[src/rtl/start_light_seq.sv]
// start_light_seq: start-light sequencer. A trigger on a tick fills an
// N_LEDS-wide bar one lamp per tick while enabling the LFSR, then holds
// start_delay until time_out. Defining START_LIGHT_FALSE_START_EN compiles
// in false-start detection (FAULT state with a blinking bar).
module start_light_seq #(
  parameter int unsigned N_LEDS         = 10,
  parameter bit          FILL_MSB_FIRST = 1'b1,
  parameter int unsigned FAULT_TICKS    = 8
) (
  input  logic              clk,
  input  logic              rst,
  input  logic              tick,
  input  logic              trigger,
  input  logic              time_out,
  input  logic              react,
  output logic              en_lfsr,
  output logic              start_delay,
  output logic [N_LEDS-1:0] led,
  output logic              busy,
  output logic              done,
  output logic              false_start
);

  localparam int unsigned     CW       = $clog2(N_LEDS + 1);
  localparam logic [CW-1:0]   CNT_FULL = CW'(N_LEDS);

  typedef enum logic [1:0] {
    S_IDLE,
    S_FILL,
    S_HOLD
`ifdef START_LIGHT_FALSE_START_EN
    , S_FAULT
`endif
  } state_t;

  state_t          state_q, state_d;
  logic [CW-1:0]   cnt_q, cnt_d;
  logic            done_q, done_d;
  logic [N_LEDS-1:0] led_fill;

`ifdef START_LIGHT_FALSE_START_EN
  localparam logic [7:0] FAULT_LAST = 8'(FAULT_TICKS);
  logic [7:0] fcnt_q, fcnt_d;
  logic       blink_q, blink_d;
`else
  localparam int unsigned unused_fault_ticks = FAULT_TICKS;
  logic unused_react;
  always_comb unused_react = react;
`endif

  // State, lamp counter and registered done pulse
  always_ff @(posedge clk) begin
    if (rst) begin
      state_q <= S_IDLE;
      cnt_q   <= '0;
      done_q  <= 1'b0;
`ifdef START_LIGHT_FALSE_START_EN
      fcnt_q  <= '0;
      blink_q <= 1'b0;
`endif
    end else begin
      state_q <= state_d;
      cnt_q   <= cnt_d;
      done_q  <= done_d;
`ifdef START_LIGHT_FALSE_START_EN
      fcnt_q  <= fcnt_d;
      blink_q <= blink_d;
`endif
    end
  end

  // Next-state logic; react takes priority over tick and time_out
  always_comb begin
    state_d = state_q;
    cnt_d   = cnt_q;
    done_d  = 1'b0;
`ifdef START_LIGHT_FALSE_START_EN
    fcnt_d  = fcnt_q;
    blink_d = blink_q;
`endif
    case (state_q)
      S_IDLE: begin
        cnt_d = '0;
        if (trigger && tick) begin
          state_d = S_FILL;
          cnt_d   = CW'(1);
        end
      end
      S_FILL: begin
`ifdef START_LIGHT_FALSE_START_EN
        if (react) begin
          state_d = S_FAULT;
          cnt_d   = '0;
          fcnt_d  = '0;
          blink_d = 1'b1;
        end else
`endif
        if (tick) begin
          cnt_d = cnt_q + CW'(1);
          if (cnt_d == CNT_FULL) state_d = S_HOLD;
        end
      end
      S_HOLD: begin
`ifdef START_LIGHT_FALSE_START_EN
        if (react) begin
          state_d = S_FAULT;
          cnt_d   = '0;
          fcnt_d  = '0;
          blink_d = 1'b1;
        end else
`endif
        if (time_out) begin
          state_d = S_IDLE;
          cnt_d   = '0;
          done_d  = 1'b1;
        end
      end
`ifdef START_LIGHT_FALSE_START_EN
      S_FAULT: begin
        if (tick) begin
          fcnt_d  = fcnt_q + 8'd1;
          blink_d = ~blink_q;
          if (fcnt_d == FAULT_LAST) state_d = S_IDLE;
        end
      end
`endif
      default: begin
        state_d = S_IDLE;
        cnt_d   = '0;
      end
    endcase
  end

  // Thermometer code of cnt lamps anchored at the selected end of the bar
  always_comb begin
    led_fill = '0;
    for (int unsigned i = 0; i < N_LEDS; i++) begin
      if (FILL_MSB_FIRST) led_fill[i] = (i + 32'(cnt_q)) >= N_LEDS;
      else                led_fill[i] = i < 32'(cnt_q);
    end
  end

  // Moore output decode from registered state
  always_comb begin
    led         = '0;
    en_lfsr     = 1'b0;
    start_delay = 1'b0;
    false_start = 1'b0;
    busy        = (state_q != S_IDLE);
    done        = done_q;
    case (state_q)
      S_FILL: begin
        led     = led_fill;
        en_lfsr = 1'b1;
      end
      S_HOLD: begin
        led         = '1;
        start_delay = 1'b1;
      end
`ifdef START_LIGHT_FALSE_START_EN
      S_FAULT: begin
        led         = blink_q ? '1 : '0;
        false_start = 1'b1;
      end
`endif
      default: ;
    endcase
  end

endmodule

[config.mk]
export PLATFORM = asap7
export DESIGN_NAME = start_light_seq
export DESIGN_NICKNAME = d
export VERILOG_FILES = /design/src/rtl/start_light_seq.sv
export SDC_FILE = /design/constraint.sdc
export NUM_CORES = 1
export LEC_CHECK = 0
export CAP_MARGIN = 20
export CELL_PAD_IN_SITES_DETAIL_PLACEMENT = 0
export CELL_PAD_IN_SITES_GLOBAL_PLACEMENT = 1
export CORE_MARGIN = 1
export CORE_UTILIZATION = 48
export CORNER = WC
export DETAILED_ROUTE_END_ITERATION = 16
export DONT_BUFFER_PORTS = 1
export PLACE_DENSITY = 0.93
export SLEW_MARGIN = 20
export SYNTH_ARGS = -nofsm -noshare
export SYNTH_HDL_FRONTEND = slang
export SYNTH_SLANG_ARGS = --single-unit
[constraint.sdc]
# times in ps, capacitances in fF
create_clock -name clk -period 590 [get_ports clk]
set_input_delay 0 -clock clk [delete_from_list [all_inputs] [get_ports clk]]
set_output_delay 0 -clock clk [all_outputs]
set_load 10 [all_outputs]
Word-level counts from Yosys, hierarchy flattened
Index checks and enable logic that the tools add are counted.
Storage, ports and cells
  logic and storage cells: 50
  input port bits: 6
  output and inout bits: 15
  bits in registers: 7
Cells by class
  bitwise operators: 1
  add/sub/neg operators: 10
  magnitude comparators: 10
  equality and inequality tests: 7
  reductions and logical operators: 6
  muxes and demuxes: 13
Operators by type and width (count)
  5-bit by 4-bit greater-or-equal comparator with 1-bit output (second input constant): 9
  3-bit by 4-bit adder with 5-bit output (first input constant): 4
  10-bit one-hot mux with 2 select lines: 1
  4-bit one-hot mux with 3 select lines: 1
  2-bit by 4-bit adder with 5-bit output (first input constant): 2
  4-bit by 4-bit adder with 5-bit output (first input constant): 2
  2-bit two-way mux: 4
  4-bit two-way mux: 2
  2-bit inequality test (second input constant): 4
  2-bit one-hot mux with 3 select lines: 1
  1-bit by 4-bit adder with 5-bit output (first input constant): 1
  4-bit by 1-bit adder with 4-bit output (second input constant): 1
  4-bit == test (second input constant): 1
  4-bit greater-or-equal comparator (second input constant): 1
  1-bit two-way mux: 4
  4-bit AND reduction: 1
  2-bit by 1-bit == test with 1-bit output (second input constant): 1
  2-bit == test (second input constant): 1
  2-bit zero test: 1
  2-bit AND reduction: 1
  2-bit nonzero test: 1
  2-bit OR reduction: 1
  1-bit logical AND: 1
  1-bit NOT: 1

Logic depth before layout (Yosys ltp)
Gate-level depths: netlist of the first run.
  depth after elaboration: 5
  mapped depth: 7

Worst setup path before layout of the first run
No wires, ideal clock.
  path type: flip-flop to output port
  from: register state_q[1]
  to: output led[3]
  data required time: 590.0 ps
  stages on the path, launching flop included: 8
  arrival time: 367.1 ps
  slack: 222.9 ps
  cells stage by stage: DFFHQNx1 BUFx6f INVx4 NAND2x2 INVx2 AO21x1 BUFx6f AO21x1
Between the ends
  longest elaborated chain between the ends: 2
  elaborated cells between the ends (all ways): 3
Ends and longest elaborated chain
  start, declared: RTL line 36  | state_t state_q, state_d;
  start signal, assigned: RTL line 62  | state_q <= state_d;
  2-bit == test or 2-bit by 1-bit == test with 1-bit output (tied branches): RTL line 151  | case (state_q)
  10-bit one-hot mux with 2 select lines *: RTL line 151
  end, declared: RTL line 18  | output logic [N_LEDS-1:0] led,
Mark *: on every way between the ends. The rest lies on a longest branch, timed or not.

Final worst setup path of the first run
  from: register state_q[0]
  to: output led[5]
The elaborated chain is that of the path after synthesis.

==> metrics, run 1 <==
#FFs+latches synth 7; Fin Setup TNS 0 ps; Starting DRT DRC Count 5; hold violation count in the final report 0; global routing usage on M3 11.7%; MaxCap Viol Count 0; share of cells above drive strength 1 41.5%; Top cell by count, worst path AO21x1; H-Tree Depth 1; Crit. End Element output pin; Critical Path Sink led[5]; Post-Synthesis Cell Area 8.87 um^2; # setup viols final 0; final setup skew 4.21 ps; gr usage total 5.50%; initial core utilization 51.3%; total core area 17.3 um^2; GPL Wtd Cong 0.478; hold crit path type input pin to register; Syn Nets 81; Internal Power 0.0000185 W; DR vias/cell 5.87; wire per inst 1.45 um; # hold bufs at CTS 9; Rows 15; power per cell area 2740 nW/um^2; global-route wire length before repair 279 um; flop2flop setup slack 217 ps; worst-path cell chain NAND2x2 -> INVx2 -> AO21x1 -> AO21x1; CTS Buf Count 3; Setup Crit Path Kind register to output pin; Die Y 6.30 um; final worst slack 108 ps; Diodes inserted 0; Worst VDD drop 0.865 mV; Detail Route Antenna Nets 0; die area 39.7 um^2; post-cts resize count 0; Syn Inst Count 75; Total Wirelength 162 um; slowest cell on the critical path DFFHQNx1; DPL Wire Length 125 um; maximum net fanout on the critical path 10; GR Layer Usage M4 2.16%; CTS tree done; Port Buffer Count 0; total congestion overflow 0; reg2reg end cnt_q[2]; Final Critical Period 482 ps; worst hold path startpoint time_out; post-CTS setup buffers 0; Clock power frac 35.6%; Max Buffers Root-to-Sink 2; CTS sink cnt 7; Seq/Total Area, Yosys 23.0%; CP Launch Point state_q[0]; critical path arrival 482 ps; Final Cycle Share 81.7%; Worst Reg-to-Reg Cells 5; RSZ-0062 raised after global routing false; DIE WIDTH 6.30 um; top cell type's share of synthesized area 23.0%; CP Launch Type register; Syn Area/Cell 0.118 um^2; Pre-antenna DRT Iters 2; busiest layer in global routing M3; area leader, netlist DFFHQNx1; Fmax achieved 2070 MHz; slowest stage delay, CP 146 ps; Final Max Slew Viols 0; Via Count 657; Nets 89; NetSw 0.00000836 W; M2 Track Usage GR 9.27%; CP required 590 ps; Slew HR 42.2%; Gate power share 18.7%; Layout area overhead 11.0%; largest net degree at the start of global routing 11; Synth cell types 26; outcome finished, final reports clean; switching share of power 31.0%; Final Core Density 57.0%; reg-to-reg startpoint state_q[0]; Worst Tran Pin Value 185 ps; pre-CTS WS 170 ps; Main synth FF type DFFHQNx1; fill cell count 105; vias in the first global route 687; synth warn 1; drc violations 0; synth top area cells DFFHQNx1 (23%), AO21x1 (7.9%), AND3x1 (5.9%); worst-skew pair later-pin latency 56 ps; Async S/R FF share, synth 0%; I/O pin cnt 21; Flop pwr share 45.7%; Clock transition at path regs 25 ps; clk root buf BUFx2; Leak 135 nW
## through the flow
stage          total power, W  instances  hold WS [ps]  area [um^2]
2_1_floorplan       0.0000173         75         -8.68         8.86
3_3_place_gp        0.0000169         99         -8.17         8.89
3_5_place_dp        0.0000169         99         -7.94         8.89
4_1_cts             0.0000271        112          4.11         9.84
5_1_grt             0.0000278        112          9.25         9.84
6_report            0.0000270        112          4.68         9.84
## worst min-delay path by stage
stage                           to  slack [ps]  cells past startpoint
after global placement    cnt_q[1]          -8                      1
after detailed placement  cnt_q[1]          -8                      1
after floorplan           cnt_q[1]          -9                      1
after global routing      cnt_q[0]           9                      4
after CTS                 cnt_q[0]           4                      4
final                     cnt_q[0]           5                      4
## layer usage
| metal | up-vias | share of wire [%] | wire length [um] |
|---|---|---|---|
| M6 | 0 | 0 | 0 |
| M4 | 17 | 9.3 | 15 |
| M5 | 0 | 8.0 | 13 |
| M2 | 332 | 31 | 51 |
| M3 | 48 | 50 | 81 |
| M7 | - | 0 | 0 |
| M1 | 260 | - | - |
## registers in the layout (all words and copies together), names as in the netlist
name,count
cnt_q,4
state_q,2
done,1
## synth_stat cells (2+ instances only)
cell type  instances
AND2x2             3
AND3x1             6
AO21x1             8
AO31x2             2
BUFx2              3
BUFx6f             3
DFFHQNx1           7
INVx1              8
INVx5              2
NAND2x1            6
NAND2x2            2
NOR2x1             3
OA211x2            2
OA21x2             4
OAI21x1            3
OR3x1              2
OR4x1              2
## cell usage in the layout (no fill, tap or decap), drive strengths merged, types with 3 or more instances in the layout
master	instances
INV	12
OR4	3
NAND2	8
AO21	8
AND3	6
BUF	14
OAI21	3
OA21	4
DFFHQN	7
AND2	3
NOR2	3
## final cells by class
type	count	area, um^2	area share [%]
multi-input combinational	48	5.16	52.4
sequential	7	2.04	20.7
tap	30	0.875	8.89
timing repair buffer	10	0.729	7.41
inverter	12	0.700	7.11
clock buffer	4	0.292	2.96
tie	1	0.0437	0.444
## power by group through the flow
| stage | clock (W) | sequential (W) | combinational (W) |
|---|---|---|---|
| after floorplan | 0 | 0.0000119 | 0.00000540 |
| after global placement | 0 | 0.0000127 | 0.00000418 |
| after detailed placement | 0 | 0.0000127 | 0.00000420 |
| after CTS | 0.00000971 | 0.0000124 | 0.00000503 |
| after global routing | 0.0000101 | 0.0000124 | 0.00000525 |
| final | 0.00000962 | 0.0000123 | 0.00000504 |
## logic make-up after synthesis
| group | after synthesis | synth area share [%] |
|---|---|---|
| other cells | 1 | 0.493 |
| buf+inv | 19 | 18.3 |
| flops | 7 | 23.0 |
| compound gates | 22 | 30.6 |
| simple gates | 26 | 27.6 |
## critical path: cells and delay by family (launching register included)
family | cells | cell delay, ps
buffers and inverters | 1 | 59
AND/OR/NAND/NOR | 1 | 61
flip-flops | 1 | 146
AO/OA/AOI/OAI | 2 | 157
(Power assumes the default switching activity.)
==> run 2, diff against run 1 <==
- ABC_AREA: default -> 1
- CORE_UTILIZATION: 48 -> 41
- PLACE_DENSITY: 0.93 -> 0.86
- clock period: 590 -> 430 ps (I/O delays scaled with it)
==> metrics, run 2 <==
Synth cell types 23 (-12%); reg-to-reg startpoint state_q[1]; total core area 21.6 um^2 (+25%); critical path arrival 401 ps (-81 ps); Fmax achieved 2500 MHz; gr usage total 4.69% (-0.81 points); global-route wire length before repair 261 um (-6.5%); Layout area overhead 17.2%; synth top area cells DFFHQNx1 (22%), NAND2x1 (8.5%), AND2x2 (7.5%); worst-path cell chain INVx5 -> NOR2x2 -> NOR2x1 -> INVx1 -> AO21x2; I/O pin cnt 21 (unchanged); clk root buf BUFx2; Crit. End Element output pin; complex-gate fraction of the synthesized area 20.5% (-10 points); Syn Area/Cell 0.116 um^2 (-1.5%); hold violation count in the final report 0 (unchanged); CTS sink cnt 7 (unchanged); Detail Route Antenna Nets 0 (unchanged); commonest cells after routing, fill and taps aside BUFx2 (15), INVx1 (12), NAND2x1 (9); CTS Buf Count 3 (unchanged); largest net degree at the start of global routing 8 (-3); worst-skew pair later-pin latency 53 ps (-3 ps); max FFs per register 4 (unchanged); CP Launch Point state_q[1]; Fin Setup TNS 0 ps (unchanged); die area 45.8 um^2 (+15%); post-CTS setup buffers 0 (unchanged); post-cts resize count 0 (unchanged); Worst Tran Pin Value 155 ps (-29.9 ps); RSZ-0062 raised after global routing false; top cell type's share of synthesized area 21.9% (-1.1 points); # setup viols final 0 (unchanged); drc violations 0 (unchanged); initial core utilization 43.2% (-8.1 points); Syn Nets 86 (+6.2%); Nets 99 (+11%); wire per inst 1.24 um (-14%); worst hold path startpoint trigger; slowest cell on the critical path DFFHQNx1; Diodes inserted 0 (unchanged); outcome finished, final reports clean; share of cells above drive strength 1 40.2% (-1.2 points); Setup Crit Path Kind register to output pin; Synth top cells by count INVx1 (12), NAND2x1 (9), AND2x2 (8); maximum net fanout on the critical path 6 (-4); Pre-antenna DRT Iters 1 (-1); Slew HR 51.6% (+9.3 points); Die Y 6.77 um (+7.4%); Final Critical Period 401 ps; area leader, netlist DFFHQNx1; total congestion overflow 0 (unchanged); Main synth FF type DFFHQNx1; xor-xnor portion of the synthesized cell area 0% (unchanged); Via Count 654 (-0.46%); power per cell area 7280 nW/um^2 (+170%); slowest stage delay, CP 134 ps (-11 ps); vias in the first global route 649 (-5.5%); Async S/R FF share, synth 0% (unchanged); hold crit path type input pin to register; Leak 131 nW (-2.5%); Worst VDD drop 2.35 mV (+170%); Seq/Total Area, Yosys 21.9% (-1.1 points); final setup skew 2.63 ps (-1.58 ps); commonest non-fill, non-tap cell in the layout BUFx2; DPL Wire Length 132 um (+5.7%); DR vias/cell 5.19 (-12%); Post-Synthesis Cell Area 9.32 um^2 (+5.1%); CTS tree done; most frequent cell after synthesis INVx1; GPL Wtd Cong 0.476 (-0.54%); simple-gate share of the synthesized area 44.3% (+17 points); MaxCap Viol Count 0 (unchanged); CP Launch Type register; Total Wirelength 156 um (-3.7%); Max Buffers Root-to-Sink 2 (unchanged); Starting DRT DRC Count 0 (-5); CP required 430 ps (-160 ps); post-synthesis adder-cell area fraction 0% (unchanged); Port Buffer Count 0 (unchanged); #FFs+latches synth 7 (unchanged); synth warn 1 (unchanged); H-Tree Depth 1 (unchanged); Final Core Density 50.6% (-6.3 points); Rows 17 (+2); Final Cycle Share 93.2%; final hold slack 11.5 ps (+6.84 ps); # hold bufs at CTS 7 (-2); main combinational cell family by area after synthesis simple AND/OR/NAND/NOR gates; Final Max Slew Viols 0 (unchanged); Syn Inst Count 80 (+6.7%); Clock transition at path regs 22 ps (-3 ps); Reg with most FFs cnt_q; DIE WIDTH 6.77 um (+7.4%)
run 2: cell count changes after synthesis, moves of 4 or more:
cell	delta
AND3x1	-4
AND2x2	+5
NOR2x1	+4
INVx1	+4
AO21x1	-7
AO21x2	+4
run 2: critical path: cells and delay by family (launching register included):
kind	cells	cell delay [ps]
buf+inv	2	69
flops	1	134
simple gates	2	68
compound gates	1	73
run 2: per-stage QoR:
stage                     instance area, um^2  worst slack, ps  total power, W  cells
after floorplan                          9.32             63.4       0.0000658     80
after global routing                     10.9             15.8       0.0000822    126
final                                    10.9             29.2       0.0000795    126
after CTS                                10.9             28.1       0.0000798    126
after global placement                   10.1             81.5       0.0000662    115
after detailed placement                 10.1             74.8       0.0000665    115
run 2: power by group:
part | switching [W] | internal, W | leakage (nW)
Clock | 0.00000526 | 0.00000727 | 3.77
Combinational | 0.0000330 | 0.0000132 | 109
Sequential | 0.00000299 | 0.0000177 | 18.3
run 2: path summary, 6_finish.rpt:
| check | depth (start not counted) | slack, ps | to |
|---|---|---|---|
| max | 5 | 29 | led[6] |
| max reg2reg | 7 | 58 | state_q[0] |
| min | 4 | 12 | state_q[0] |
| min reg2reg | 2 | 115 | cnt_q[3] |
run 2: cell type report:
class / instances / area [um^2]
fill: 113 / 10.6
multi-input combinational: 55 / 6.04
sequential: 7 / 2.04
tap: 34 / 0.991
timing repair buffer: 11 / 0.802
inverter: 14 / 0.714
clock buffer: 4 / 0.292
tie: 1 / 0.0437
run 2: per-layer routing:
layer | up-vias | GRT usage (%) | routed length (um)
M7 | - | 0 | 0
M6 | 0 | 0 | 0
M5 | 0 | 2.66 | 7
M4 | 9 | 1.92 | 17
M3 | 28 | 9.23 | 72
M2 | 345 | 9.19 | 58
M1 | 272 | - | -
run 2: cells by family (layout without fill, tap and decap cells):
| kind of cell | after synthesis | after routing |
|---|---|---|
| flops | 7 | 7 |
| other cells | 1 | 1 |
| compound gates | 17 | 17 |
| simple gates | 38 | 38 |
| buf+inv | 17 | 29 |
==> run 3, diff against run 2 <==
- HOLD_SLACK_MARGIN: default -> 6.0
- RECOVER_POWER: default -> 25
==> metrics, run 3 (synthesis gave the netlist of run 2 again) <==
Diodes inserted 0 (unchanged); Crit. End Element output pin; H-Tree Depth 1 (unchanged); post-cts resize count 0 (unchanged); slowest stage delay, CP 134 ps (about the same); Rows 17 (unchanged); Slew HR 51.6% (about the same); I/O pin cnt 21 (unchanged); Nets 99 (unchanged); register area 2.04 um^2 (unchanged); Pre-antenna DRT Iters 2 (+1); Max Buffers Root-to-Sink 2 (unchanged); Final Max Slew Viols 0 (unchanged); final non-filler cell total 126 (unchanged); CP Launch Point state_q[1]; power per cell area 7330 nW/um^2 (+0.71%); RSZ-0062 raised after global routing false; maximum net fanout on the critical path 6 (unchanged); die area 45.8 um^2 (unchanged); Fin Setup TNS 0 ps (unchanged); DPL Wire Length 132 um (unchanged); Port Buffer Count 0 (unchanged); commonest cells after routing, fill and taps aside BUFx2 (15), INVx1 (12), NAND2x1 (9), AND2x2 (9); total congestion overflow 0 (unchanged); PnR Total Power 0.0000787 W (-1.0%); Fmax achieved 2490 MHz (-0.25%); Critical Path Sink led[6]; # setup viols final 0 (unchanged); critical path arrival 402 ps (about the same); MaxCap Viol Count 0 (unchanged); reg-to-reg startpoint state_q[1]; CTS tree done; Worst Tran Pin Value 155 ps (-0.0325 ps); Setup Crit Path Kind register to output pin; Via Count 644 (-1.5%); Total Wirelength 156 um (unchanged); largest net degree at the start of global routing 8 (unchanged); Clock transition at path regs 22 ps (about the same); final setup skew 2.66 ps (+0.0377 ps); Starting DRT DRC Count 1 (+1); total core area 21.6 um^2 (unchanged); Worst Reg-to-Reg Cells 5 (-2); wire per inst 1.24 um (unchanged); reg2reg end cnt_q[0]; vias in the first global route 649 (unchanged); max FFs per register 4 (unchanged); fill cell count 115 (+1.8%); Leak 129 nW (-2.0%); GPL Wtd Cong 0.476 (unchanged); DR vias/cell 5.11 (-1.5%); hold crit path type input pin to register; drc violations 0 (unchanged); footprint of the multi-input gates 5.85 um^2 (-3.1%); Reg with most FFs cnt_q; flop2flop setup slack 64 ps (+6 ps); worst hold path startpoint trigger; commonest non-fill, non-tap cell in the layout BUFx2; initial core utilization 43.2% (unchanged); gr usage total 4.69% (unchanged); Layout area overhead 15.2%; placed cells 115 (unchanged); CTS sink cnt 7 (unchanged); CP Launch Type register; hold violation count in the final report 0 (unchanged); Final Cycle Share 93.4% (+0.23 points); post-CTS setup buffers 0 (unchanged); # hold bufs at CTS 7 (unchanged); Worst VDD drop 2.34 mV (-0.50%); Final Critical Period 402 ps (+0.994 ps); CP required 430 ps (about the same); global-route wire length before repair 261 um (unchanged); Final Core Density 49.8% (-0.88 points); DIE WIDTH 6.77 um (unchanged); worst-path cell chain INVx5 -> NOR2x2 -> NOR2x1 -> INVx1 -> AO21x2; Die Y 6.77 um (unchanged); worst-skew pair later-pin latency 53 ps (about the same); share of cells above drive strength 1 39.1% (-1.1 points); outcome finished, final reports clean; CTS Buf Count 3 (unchanged); clk root buf BUFx2; slowest cell on the critical path DFFHQNx1; Detail Route Antenna Nets 0 (unchanged)
run 3: routing by layer:
layer | vias up | track usage (%) | routed length, um
M1 | 272 | - | -
M6 | 0 | 0 | 0
M3 | 35 | 9.23 | 72
M4 | 8 | 1.92 | 17
M7 | - | 0 | 0
M5 | 0 | 2.66 | 7
M2 | 329 | 9.19 | 58
run 3: cell type report:
cell class / instances / share of cell area, %
clock buffer: 4 / 2.72
inverter: 14 / 6.66
multi-input combinational: 55 / 54.5
sequential: 7 / 19.0
tap: 34 / 9.24
tie: 1 / 0.408
timing repair buffer: 11 / 7.47
run 3: worst min path at each step:
stage	to	slack [ps]	cells after the start
floorplan	state_q[0]	-9	1
global placement	state_q[0]	-8	1
detailed placement	state_q[0]	-8	1
CTS	cnt_q[1]	10	4
global route	state_q[0]	12	4
finish	state_q[0]	11	4
run 3: power by group:
group	leakage, nW	switching [W]	internal [W]
Sequential	18.3	0.00000298	0.0000177
Clock	3.77	0.00000524	0.00000727
Combinational	107	0.0000325	0.0000128
Total	129	0.0000407	0.0000378
run 3: metrics by stage:
stage | area (um^2) | hold WS [ps] | setup slack [ps]
global route | 10.7 | 11.7 | 15.8
global placement | 10.1 | -8.08 | 81.5
floorplan | 9.32 | -8.68 | 63.4
CTS | 10.9 | 10.1 | 28.1
finish | 10.7 | 11.4 | 28.3
detailed placement | 10.1 | -7.69 | 74.8
run 3: worst max-delay path, delay by kind of cell (launching register included):
family / cells / cell delay, ps
flip-flops: 1 / 134
AO/OA/AOI/OAI: 1 / 73
buffers and inverters: 2 / 69
AND/OR/NAND/NOR: 2 / 68
